==> config.mk <==
export PLATFORM = asap7
export DESIGN_NAME = fsm_bit1_counter
export DESIGN_NICKNAME = d
export VERILOG_FILES = /design/src/rtl/fsm_bit1_counter_pkg.sv /design/src/rtl/fsm_bit1_counter_bit_shift_acc.sv /design/src/rtl/fsm_bit1_counter.sv
export SDC_FILE = /design/constraint.sdc
export NUM_CORES = 1
export LEC_CHECK = 0
export ABC_AREA = 1
export BUFFER_PORTS_ARGS = -buffer_cell BUFx4_ASAP7_75t_R
export CAP_MARGIN = 5
export CORE_MARGIN = 2
export CORE_UTILIZATION = 49
export CORNER = BC
export CTS_CLUSTER_DIAMETER = 8
export DETAILED_ROUTE_END_ITERATION = 7
export PLACE_DENSITY = 0.74
export REMOVE_ABC_BUFFERS = 1
export SLEW_MARGIN = 40
export SYNTH_ARGS = -nofsm -noshare
export SYNTH_HDL_FRONTEND = slang
export SYNTH_HIERARCHICAL = 1
export SYNTH_MINIMUM_KEEP_SIZE = 0
export SYNTH_SLANG_ARGS = --single-unit
==> constraint.sdc <==
# times in ps, capacitances in fF
create_clock -name iclk -period 160 [get_ports iclk]
set_clock_uncertainty 10 [all_clocks]
set_input_delay 8 -clock iclk [delete_from_list [all_inputs] [get_ports iclk]]
set_output_delay 8 -clock iclk [all_outputs]
set_load 5 [all_outputs]
==> src/rtl/fsm_bit1_counter_pkg.sv <==
// ---------------------------------------------------------------------------
// fsm_bit1_counter_pkg : shared FSM encodings, width defaults and clog2 helper
// Revision: 1.0 - initial release
// ---------------------------------------------------------------------------
`default_nettype none

package fsm_bit1_counter_pkg;

  localparam int DATA_W_DEF = 8;
  localparam int CNT_W_DEF  = 4;

  typedef logic [0:0] state_t;

  localparam logic [0:0] IDLE  = 1'b0;
  localparam logic [0:0] COUNT = 1'b1;

  function automatic int clog2(input int value);
    int r;
    int v;
    r = 0;
    v = value - 1;
    while (v > 0) begin
      r = r + 1;
      v = v >> 1;
    end
    return r;
  endfunction

endpackage

`default_nettype wire

==> src/rtl/fsm_bit1_counter_bit_shift_acc.sv <==
// ---------------------------------------------------------------------------
// bit_shift_acc : shift register, bit index and ones accumulator for the
// population counter. Optional macro EARLY_DONE_EN adds early-finish detect.
// Revision: 1.0 - initial release
// ---------------------------------------------------------------------------
`default_nettype none

module bit_shift_acc
  import fsm_bit1_counter_pkg::*;
#(
  parameter int DATA_W = DATA_W_DEF,
  parameter int CNT_W  = clog2(DATA_W + 1)
) (
  input  logic              clk_i,
  input  logic              rst_ni,
  input  logic              load_i,
  input  logic              shift_i,
  input  logic [DATA_W-1:0] data_i,
  output logic [CNT_W-1:0]  cnt_o,
  output logic              last_o
);

  localparam logic [CNT_W-1:0] LAST_IDX = CNT_W'(DATA_W - 1);

  logic [DATA_W-1:0] sr_q;
  logic [DATA_W-1:0] sr_d;
  logic [CNT_W-1:0]  cnt_q;
  logic [CNT_W-1:0]  cnt_d;
  logic [CNT_W-1:0]  idx_q;
  logic [CNT_W-1:0]  idx_d;

  always_comb begin
    sr_d  = sr_q;
    cnt_d = cnt_q;
    idx_d = idx_q;
    if (load_i) begin
      sr_d  = data_i;
      cnt_d = '0;
      idx_d = '0;
    end else if (shift_i) begin
      sr_d  = sr_q >> 1;
      cnt_d = cnt_q + CNT_W'(sr_q[0]);
      idx_d = idx_q + CNT_W'(1);
    end
  end

  always_ff @(posedge clk_i or negedge rst_ni) begin
    if (!rst_ni) begin
      sr_q  <= '0;
      cnt_q <= '0;
      idx_q <= '0;
    end else begin
      sr_q  <= sr_d;
      cnt_q <= cnt_d;
      idx_q <= idx_d;
    end
  end

  // Early finish: nothing left above bit 0 means the current shift is the last useful one.
  always_comb begin
`ifdef EARLY_DONE_EN
    last_o = (idx_q == LAST_IDX) || (sr_q[DATA_W-1:1] == '0);
`else
    last_o = (idx_q == LAST_IDX);
`endif
  end

  assign cnt_o = cnt_q;

endmodule

`default_nettype wire

==> src/rtl/fsm_bit1_counter.sv <==
// ---------------------------------------------------------------------------
// fsm_bit1_counter : sequential popcount, one bit per clock, ready/load
// handshake. Optional macro EARLY_DONE_EN shortens latency for small words.
// Revision: 1.0 - initial release
// ---------------------------------------------------------------------------
`default_nettype none

module fsm_bit1_counter
  import fsm_bit1_counter_pkg::*;
#(
  parameter int DATA_W = DATA_W_DEF,
  parameter int CNT_W  = clog2(DATA_W + 1)
) (
  input  logic              iclk,
  input  logic              irstn,
  input  logic              i_load,
  input  logic [DATA_W-1:0] i_data,
  output logic [CNT_W-1:0]  o_bit_cnt,
  output logic              o_ready
);

  state_t c_state;
  state_t n_state;
  logic   load_en;
  logic   shift_en;
  logic   last;

  always_comb begin
    n_state  = c_state;
    load_en  = 1'b0;
    shift_en = 1'b0;
    case (c_state)
      IDLE: begin
        if (i_load) begin
          load_en = 1'b1;
          n_state = COUNT;
        end
      end
      COUNT: begin
        shift_en = 1'b1;
        if (last) begin
          n_state = IDLE;
        end
      end
      default: n_state = IDLE;
    endcase
  end

  always_ff @(posedge iclk or negedge irstn) begin
    if (!irstn) begin
      c_state <= IDLE;
    end else begin
      c_state <= n_state;
    end
  end

  bit_shift_acc #(
    .DATA_W (DATA_W),
    .CNT_W  (CNT_W)
  ) u_acc (
    .clk_i   (iclk),
    .rst_ni  (irstn),
    .load_i  (load_en),
    .shift_i (shift_en),
    .data_i  (i_data),
    .cnt_o   (o_bit_cnt),
    .last_o  (last)
  );

  assign o_ready = (c_state == IDLE);

endmodule

`default_nettype wire

==> metrics.csv, run 1 <==
stage,metric,value,unit
clocking,htreeDepth,1,
synthesis,synthFlopType,DFFASRHQNx1,
run_status,violations,setup timing,
route,drcViolationCount,0,
timing,fin_crit,168,ps
global_routing,overflow,0,
layout,drive_above_1_share,42.5,%
route,drt_iter0_drc,13,
critical_path,reg2reg_setup_slack,-8,ps
die,die_h,9.21,um
route,vias,972,
route,vias_per_cell,5.34,
layout,final_nets,158,
layout,final_cell_mix,"INVx1, DFFASRHQNx1, TIEHIx1",
flow_run,maxCapViolCount,0,
timing,max_freq,5970,MHz
clocking,clk_path_buf_depth,2,
timing,setup-violations-final,9,
die,boundaryPins,16,
hold_path,hold_path.class,input port to flop,
synthesis,synth_warnings,33,
clocking,clk_pin_slew,23,ps
die,rows,18,
critical_path,start_kind,flop,
timing,worst_pin_slew,55.3,ps
global_routing,grt_pass1_vias,949,
route,top_layer,M5,
power,total_leakage_power,9.26,nW
global_routing,gr-usage-all-layers,3.83,%
clocking,cts_tree,built,
global_routing,grt_max_degree,18,
critical_path,cp.arrival,178,ps
route,wirelength,261,um
layout,area_delta_synth_final,41.1,%
clocking,clock_latency,33,ps
die,start_util,53.4,%
place,dp_hpwl,199,um
timing,setup-tns-final,-35.6,ps
route,drtAntennaViolNets,0,
place,io_buffer_count,15,
clocking,cts_inserted_buffers,3,
clocking,clockRootBuffer,BUFx2,
timing,finalCritPeriodShare,105,%
synthesis,synth_cells,92,
place,placedCellCount,161,
route,wire_per_inst,1.43,um
die,die_width,9.21,um
layout,antenna_cells,0,
die,core_area,24.9,sq um
place,dpl_worst_slack,-8.92,ps
timing,finalWorstSetupSlack,-7.55,ps
timing,maxSlewViolCount,0,
die,dieArea,84.9,sq um
route,dr.pass1.iters,3,
critical_path,crit_path_max_fanout,3,
clocking,clock_sinks,17,
route,route.m3.wl,140,um
synthesis,synth_cell_type_count,22,
critical_path,required,171,ps
synthesis,syn_area,13.3,sq um
route,route.m4.wl,19,um
power,vdd_ir_drop_max,18000,uV
place,gp_congestion,0.485,
global_routing,grt_pass1_wl,421,um
critical_path,crit_type,flop to flop,
power,power_density,47800,nW/um^2
timing,grt_setup_unrepaired,true,
run_status,status,"complete, but fails checks",
synthesis,synthArstFlopShare,100,%
layout,final_common_cell,INVx1,
timing,max-slew-margin-rel,82.7,%
route,m2_length,85,um
timing,hold_violations,0,
critical_path,cp-end-kind,flop,
synthesis,synth_area_per_cell,0.145,sq um
synthesis,yosysSeqAreaShare,48.4,%
synthesis,ys_ff_latch,17,
layout,finalNonFillerCells,182,
==> flip-flops by register name, summed over array words and instances, names as in the netlist <==
signal and flops:
c_state 1, u_acc/sr_q 8, u_acc/idx_q 4, u_acc/cnt_o 4
==> kinds of logic (layout without fill, tap and decap cells) <==
logic type             Yosys count  after routing  share of synthesized area [%]
other                            2             17                          0.656
flip-flops                      17             17                           48.4
AND/OR/NAND/NOR                 35             35                           28.1
buffers and inverters           24             63                           9.30
AO/OA/AOI/OAI                   14             14                           13.6
==> power by group <==
group	internal [W]	switching (W)
combinational	0.000221	0.000255
sequential	0.000246	0.0000566
clock	0.0000675	0.0000528
==> Yosys cell counts (2+ instances only) <==
| library cell | n | area share [%] |
|---|---|---|
| NOR2x2 | 4 | 4.4 |
| OAI21x1 | 3 | 2.6 |
| NAND2x1 | 8 | 5.3 |
| DFFASRHQNx1 | 17 | 48 |
| INVx1 | 20 | 6.6 |
| TIEHIx1 | 2 | 0.66 |
| AO221x1 | 7 | 7.7 |
| AND3x1 | 4 | 2.6 |
| NAND3x1 | 2 | 2.4 |
| NOR2x1 | 5 | 3.3 |
| NAND2x2 | 2 | 2.2 |
| AND2x2 | 8 | 5.3 |
==> per-stage QoR <==
step / total power [W] / hold slack (ps) / area [sq um] / util [%]
after CTS: 0.000872 / 4.63 / 18.3 / 73.5
after global placement: 0.000731 / 7.56 / 16.8 / 67.5
after detailed placement: 0.000741 / 7.44 / 16.8 / 67.5
after floorplan: 0.000628 / -18.9 / 13.7 / -
after global routing: 0.000928 / 3.38 / 18.8 / 75.4
final: 0.000899 / 5.25 / 18.8 / 75.4
==> critical path, cell delays in order (launching register included) <==
cell         delay [ps]
DFFASRHQNx1          57
NAND2x2              14
INVx2                 9
NOR2x2               12
BUFx6f               15
NOR2x2                9
NAND2x2               9
AND3x4               19
==> per-layer routing <==
layer  up-vias  track usage (%)
M1         376                -
M2         525             7.36
M3          55             8.02
M4          16             1.22
M5           0             1.99
M6           0                0
M7           -                0
==> layout make-up <==
class,instances,area [sq um]
inverters,22,1.05
multi-input cells,49,5.69
tie cells,17,0.744
well taps,36,1.05
fillers,131,6.12
repair buffers,37,3.38
clock buffers,4,0.452
flip-flops and latches,17,6.44
==> what timing repair did <==
action | CTS | global route
hold endpoints to repair | 26 | 0
hold buffers | 13 | 0
setup buffers | 1 | 3
setup endpoints to repair | 15 | 15
pin swaps | 0 | 2
resized for setup | 1 | 5
==> worst paths after layout <==
kind                                            start                          to  cells after the start
setup / recovery                    c_state$_DFF_PN0_  u_acc/cnt_o[1]$_DFFE_PN0P_                      7
hold / removal                              i_data[7]   u_acc/sr_q[7]$_DFFE_PN0P_                      4
setup reg to reg                    c_state$_DFF_PN0_  u_acc/cnt_o[1]$_DFFE_PN0P_                      7
hold reg to reg            u_acc/cnt_o[2]$_DFFE_PN0P_  u_acc/cnt_o[2]$_DFFE_PN0P_                      1
max in group asynchronous                       irstn   u_acc/sr_q[0]$_DFFE_PN0P_                      4
min in group asynchronous                       irstn           c_state$_DFF_PN0_                      4
(Power assumes the default switching activity.)
==> run 2: changes to the inputs <==
- CORE_UTILIZATION: 49 -> 50
- PLACE_DENSITY: 0.74 -> 0.76
==> run 2 against run 1 <==
Net effect:
- the run still ends with setup timing unresolved
- count of clock-buffer cells in the layout stayed put
- critical path type unchanged
- sequential cell count did not move
- cell count shrank 1.6%
- sequential power barely moved
- wire length fell by 9.6%
- die area shrank 1.1%
- non-clock buffer count is 3 lower
- combinational power shrank 4%
- first-iteration DRC count is 92% higher
- total power shrank 2.2%
- critical endpoint is now u_acc/cnt_o[3]$_DFFE_PN0P_
- utilization down 0.68 points
==> metrics.csv, run 2 (same netlist as run 1, synthesis figures left out) <==
stage,metric,value,unit,change
run_status,status,"complete, but fails checks",,unchanged
run_status,violations,setup timing,,unchanged
layout,largest_register_ffs,8,,unchanged
flow_run,maxCapViolCount,0,,unchanged
global_routing,grt_max_degree,18,,unchanged
die,core_area,24.7,sq um,was 24.9 sq um
layout,final_util,74.8,%,was 75.4%
route,wirelength,236,um,was 261 um
timing,maxSlewViolCount,0,,unchanged
timing,setup-violations-final,13,,was 9
layout,fillers,108,,was 131
critical_path,crit_type,flop to flop,,unchanged
die,rows,18,,unchanged
place,dp_hpwl,180,um,was 199 um
timing,finalCritPeriodShare,105,%,about the same
clocking,cts_inserted_buffers,3,,unchanged
critical_path,required,171,ps,about the same
timing,worst_pin_slew,53.5,ps,was 55.3 ps
global_routing,gr-usage-all-layers,3.58,%,was 3.83%
timing,max-slew-margin-rel,83.3,%,was 82.7%
power,vdd_ir_drop_max,19000,uV,was 18000 uV
clocking,clk_pin_slew,23,ps,about the same
die,start_util,54.0,%,was 53.4%
timing,setup-tns-final,-48.2,ps,was -35.6 ps
timing,finalWorstSetupSlack,-8.76,ps,was -7.55 ps
die,dieArea,83.9,sq um,was 84.9 sq um
route,drtAntennaViolNets,0,,unchanged
timing,hold_violations,0,,unchanged
critical_path,crit_path_start,c_state$_DFF_PN0_,,unchanged
die,boundaryPins,16,,unchanged
critical_path,r2r_start,c_state$_DFF_PN0_,,unchanged
place,io_buffer_count,15,,unchanged
route,vias,943,,was 972
route,drt_iter0_drc,25,,was 13
critical_path,start_kind,flop,,unchanged
critical_path,cp.arrival,179,ps,was 178 ps
route,wire_per_inst,1.32,um,was 1.43 um
route,vias_per_cell,5.27,,was 5.34
die,die_width,9.16,um,was 9.21 um
place,gp_congestion,0.501,,was 0.485
clocking,clk_path_buf_depth,2,,unchanged
timing,max_freq,5930,MHz,was 5970 MHz
place,dpl_worst_slack,-6.49,ps,was -8.92 ps
clocking,clock_sinks,17,,unchanged
critical_path,cp-end-kind,flop,,unchanged
route,dr.pass1.iters,3,,unchanged
layout,antenna_cells,0,,unchanged
global_routing,overflow,0,,unchanged
layout,final_nets,155,,was 158
global_routing,grt_pass1_vias,906,,was 949
power,power_density,47700,nW/um^2,was 47800 nW/um^2
hold_path,hold_path.class,input port to flop,,unchanged
clocking,htreeDepth,1,,unchanged
layout,final_common_cell,INVx1,,unchanged
layout,regMostFlops,u_acc/sr_q,,unchanged
critical_path,crit_path_max_fanout,6,,was 3
global_routing,grt_pass1_wl,398,um,was 421 um
die,die_h,9.16,um,was 9.21 um
hold_path,hp-start,i_load,,was i_data[7]
clocking,clockRootBuffer,BUFx2,,unchanged
power,total_leakage_power,8.97,nW,was 9.26 nW
layout,area_delta_synth_final,38.4,%,was 41.1%
clocking,cts_tree,built,,unchanged
route,drcViolationCount,0,,unchanged
clocking,clock_latency,33,ps,about the same
timing,grt_setup_unrepaired,true,,unchanged
layout,final_cell_mix,"INVx1, DFFASRHQNx1, TIEHIx1",,unchanged
timing,fin_crit,169,ps,was 168 ps
layout,drive_above_1_share,40.6,%,was 42.5%
## run 2: changes by cell type in the layout (fill, tap and decap cells not counted)
cell    before  now
BUFx2       16   15
BUFx3        7    5
BUFx4       15   14
BUFx4f       0    1
NOR3x1       0    1
NOR3x2       1    0
## run 2: through the flow
stage / cells / total power (W) / hold WS, ps / area, sq um
final: 179 / 0.000879 / 3.86 / 18.4
after global routing: 179 / 0.000909 / 3.65 / 18.4
after CTS: 178 / 0.000868 / 3.88 / 18.3
after detailed placement: 161 / 0.000736 / 7.38 / 16.8
after global placement: 161 / 0.000730 / 7.54 / 16.8
after floorplan: 105 / 0.000628 / -18.9 / 13.7
## run 2: power by group
group	total, W	leakage [nW]	internal, W	switching [W]
logic	0.000458	6.71	0.000213	0.000246
clock network	0.000121	0.359	0.0000675	0.0000532
registers	0.000300	1.90	0.000246	0.0000539
total	0.000879	8.97	0.000526	0.000353
## run 2: repair_timing
| action | in CTS | in global routing |
|---|---|---|
| hold endpoints to repair | 25 | 0 |
| endpoints found under the setup margin | 10 | 15 |
| cloned | 0 | 0 |
| gates resized for setup | 3 | 3 |
| pin swaps | 1 | 0 |
| hold buffers | 12 | 0 |
| setup buffers | 1 | 1 |
## run 2: cell type report
| type | instances | area, sq um | share of cell area, % |
|---|---|---|---|
| well taps | 36 | 1.05 | 5.69 |
| tie cells | 17 | 0.744 | 4.03 |
| repair buffers | 34 | 3.15 | 17.1 |
| flip-flops and latches | 17 | 6.44 | 34.9 |
| multi-input cells | 49 | 5.55 | 30.1 |
| clock buffers | 4 | 0.452 | 2.45 |
| inverters | 22 | 1.05 | 5.69 |
## run 2: critical path, cell delays in order (launching register included)
cell and delay, ps:
DFFASRHQNx1 57, NAND2x2 11, INVx2 10, NOR2x2 12
INVx3 13, NAND3x1 14, AND2x2 21, NOR2x2 7
## run 2: per-layer routing
metal	GRT usage (%)	wire, um	vias up
M1	-	-	371
M2	7.62	86	494
M3	6.61	115	56
M4	1.37	19	20
M5	1.96	14	2
M6	0	0	0
M7	0	0	-
## run 2: worst paths after layout
path	endpoint	slack, ps	cells after the start
max	u_acc/cnt_o[3]$_DFFE_PN0P_	-9	7
min	c_state$_DFF_PN0_	4	5
max reg2reg	u_acc/cnt_o[3]$_DFFE_PN0P_	-9	7
min reg2reg	u_acc/cnt_o[2]$_DFFE_PN0P_	34	1
max in group asynchronous	u_acc/cnt_o[3]$_DFFE_PN0P_	119	4
min in group asynchronous	u_acc/idx_q[1]$_DFFE_PN0P_	7	4
==> run 3: changes to the inputs <==
- CORE_UTILIZATION: 50 -> 52
- CTS_BUF_LIST: default -> BUFx8_ASAP7_75t_R
- PLACE_DENSITY: 0.76 -> 0.78
==> run 3 against run 2 <==
Net effect:
- critical path depth unchanged
- combinational power decreased by 2%
- sequential power about the same
- global-route usage increased by 0.15 points
- clock power increased by 15%
- non-clock buffer count increased by 1
- cell count increased by 0.56%
- sequential cell count unchanged
- fmax increased by 1.2%
- the flow still finishes with violations (setup timing)
- die area decreased by 2.2%
- worst hold slack improved by 3.8 ps
- via count decreased by 0.11%
==> metrics.csv, run 3 (same netlist as run 1, synthesis figures left out) <==
stage,metric,value,unit,change
run_status,status,"complete, but fails checks",,unchanged
run_status,violations,setup timing,,unchanged
critical_path,required,170,ps,was 171 ps
power,total_leakage_power,9.13,nW,was 8.97 nW
route,route.m4.wl,23,um,was 19 um
route,vias,942,,was 943
timing,setup-violations-final,7,,was 13
clocking,clock_sinks,17,,unchanged
timing,hold_violations,0,,unchanged
flow_run,maxCapViolCount,0,,unchanged
place,io_buffer_count,15,,unchanged
timing,finalWorstSetupSlack,-6.77,ps,was -8.76 ps
die,die_width,9.06,um,was 9.16 um
timing,finalCritPeriodShare,104,%,was 105%
global_routing,gr-usage-all-layers,3.74,%,was 3.58%
global_routing,grt_pass1_vias,845,,was 906
layout,final_cell_mix,"INVx1, DFFASRHQNx1, TIEHIx1",,unchanged
global_routing,grt_max_degree,18,,unchanged
hold_path,hold_depth,4,,was 5
clocking,htreeDepth,1,,unchanged
die,dieArea,82.1,sq um,was 83.9 sq um
place,dp_hpwl,175,um,was 180 um
timing,maxSlewViolCount,0,,unchanged
layout,regMostFlops,u_acc/sr_q,,unchanged
global_routing,overflow,0,,unchanged
route,m2_length,83,um,was 86 um
route,drcViolationCount,0,,unchanged
clocking,clock_latency,33,ps,about the same
power,power_density,47900,nW/um^2,was 47700 nW/um^2
route,wire_per_inst,1.34,um,was 1.32 um
critical_path,r2r_cells,7,,unchanged
global_routing,grt_pass1_wl,377,um,was 398 um
route,vias_per_cell,5.23,,was 5.27
route,drtAntennaViolNets,0,,unchanged
layout,finalNonFillerCells,180,,was 179
critical_path,crit_type,flop to flop,,unchanged
layout,largest_register_ffs,8,,unchanged
route,route.m3.wl,119,um,was 115 um
layout,final_common_cell,INVx1,,unchanged
layout,area_delta_synth_final,39.3,%,was 38.4%
route,dr.pass1.iters,3,,unchanged
layout,drive_above_1_share,40.3,%,was 40.6%
hold_path,hp-start,i_data[1],,was i_load
timing,grt_setup_unrepaired,true,,unchanged
critical_path,cp-end-kind,flop,,unchanged
timing,worst_pin_slew,54.0,ps,was 53.5 ps
die,start_util,55.2,%,was 54.0%
clocking,clk_pin_slew,11,ps,was 23 ps
clocking,cts_inserted_buffers,3,,unchanged
power,vdd_ir_drop_max,20400,uV,was 19000 uV
route,drt_iter0_drc,16,,was 25
critical_path,crit_path_max_fanout,3,,was 6
layout,antenna_cells,0,,unchanged
critical_path,start_kind,flop,,unchanged
critical_path,r2r_start,c_state$_DFF_PN0_,,unchanged
route,wirelength,242,um,was 236 um
place,placedCellCount,162,,was 161
critical_path,crit_path_start,c_state$_DFF_PN0_,,unchanged
timing,max-slew-margin-rel,83.1,%,was 83.3%
clocking,cts_tree,built,,unchanged
clocking,clockRootBuffer,BUFx8,,was BUFx2
die,core_area,24.1,sq um,was 24.7 sq um
timing,fin_crit,167,ps,was 169 ps
clocking,clk_path_buf_depth,2,,unchanged
die,rows,18,,unchanged
die,boundaryPins,16,,unchanged
die,die_h,9.06,um,was 9.16 um
place,gp_congestion,0.497,,was 0.501
critical_path,cp.arrival,177,ps,was 179 ps
timing,max_freq,6000,MHz,was 5930 MHz
hold_path,hold_path.class,input port to flop,,unchanged
timing,hold_ws,7.64,ps,was 3.86 ps
layout,fillers,127,,was 108
layout,final_nets,156,,was 155
[run 3: cell types whose count changed in the layout (fill, tap and decap cells not counted)]
cell    change
BUFx4       +1
BUFx6f      -1
INVx1       +1
BUFx8       +3
BUFx2       -2
BUFx12      -1
BUFx4f      -1
BUFx3       +1
[run 3: final cells by class]
cell class | instances | area, sq um | area share (%)
Clock buffer | 3 | 0.525 | 2.83
Clock inverter | 1 | 0.0437 | 0.236
Inverter | 22 | 1.05 | 5.66
Multi-Input combinational cell | 49 | 5.55 | 29.9
Sequential cell | 17 | 6.44 | 34.7
Tap cell | 36 | 1.05 | 5.66
Tie cell | 17 | 0.744 | 4.01
Timing Repair Buffer | 35 | 3.15 | 17.0
[run 3: per-layer routing]
metal / share of wire (%) / track usage (%)
M3: 49 / 7.09
M6: 0 / 0
M4: 9.5 / 1.94
M2: 34 / 7.61
M5: 6.2 / 1.70
M7: 0 / 0
[run 3: worst paths after layout]
kind	endpoint	slack, ps
setup reg to reg	u_acc/cnt_o[1]$_DFFE_PN0P_	-7
hold / removal	u_acc/sr_q[1]$_DFFE_PN0P_	8
hold reg to reg	u_acc/cnt_o[2]$_DFFE_PN0P_	33
setup / recovery	u_acc/cnt_o[1]$_DFFE_PN0P_	-7
min in group asynchronous	u_acc/sr_q[3]$_DFFE_PN0P_	9
max in group asynchronous	u_acc/sr_q[5]$_DFFE_PN0P_	119
[run 3: metrics by stage]
step                total power, W  setup TNS, ps  setup slack, ps  area, sq um  util [%]
finish                    0.000890          -24.3            -6.77         18.6      76.9
global route              0.000916          -88.6            -11.2         18.6      76.9
CTS                       0.000888          -18.9            -5.76         18.5      76.5
detailed placement        0.000739          -19.0            -5.36         16.9      70.0
global placement          0.000733          -8.47            -3.15         16.9      70.0
floorplan                 0.000628           -671            -64.1         13.7         -
[run 3: timing repair]
action,in CTS,in global routing
hold buffers,13,0
hold endpoints to repair,26,0
endpoints found under the setup margin,7,15
pin swaps,1,0
setup buffers,0,1
resized for setup,3,0
gates cloned,0,0
[run 3: power breakdown]
part           internal, W  switching, W  leakage [nW]
logic             0.000206      0.000243          6.76
clock network    0.0000864     0.0000531         0.473
registers         0.000248     0.0000535          1.90
[run 3: worst max-delay path: stages (launching register included)]
cell         delay [ps]
DFFASRHQNx1          53
NAND2x2              15
INVx2                 9
NOR2x2               12
BUFx6f               15
NOR2x2                9
NAND2x2               9
AND3x4               19
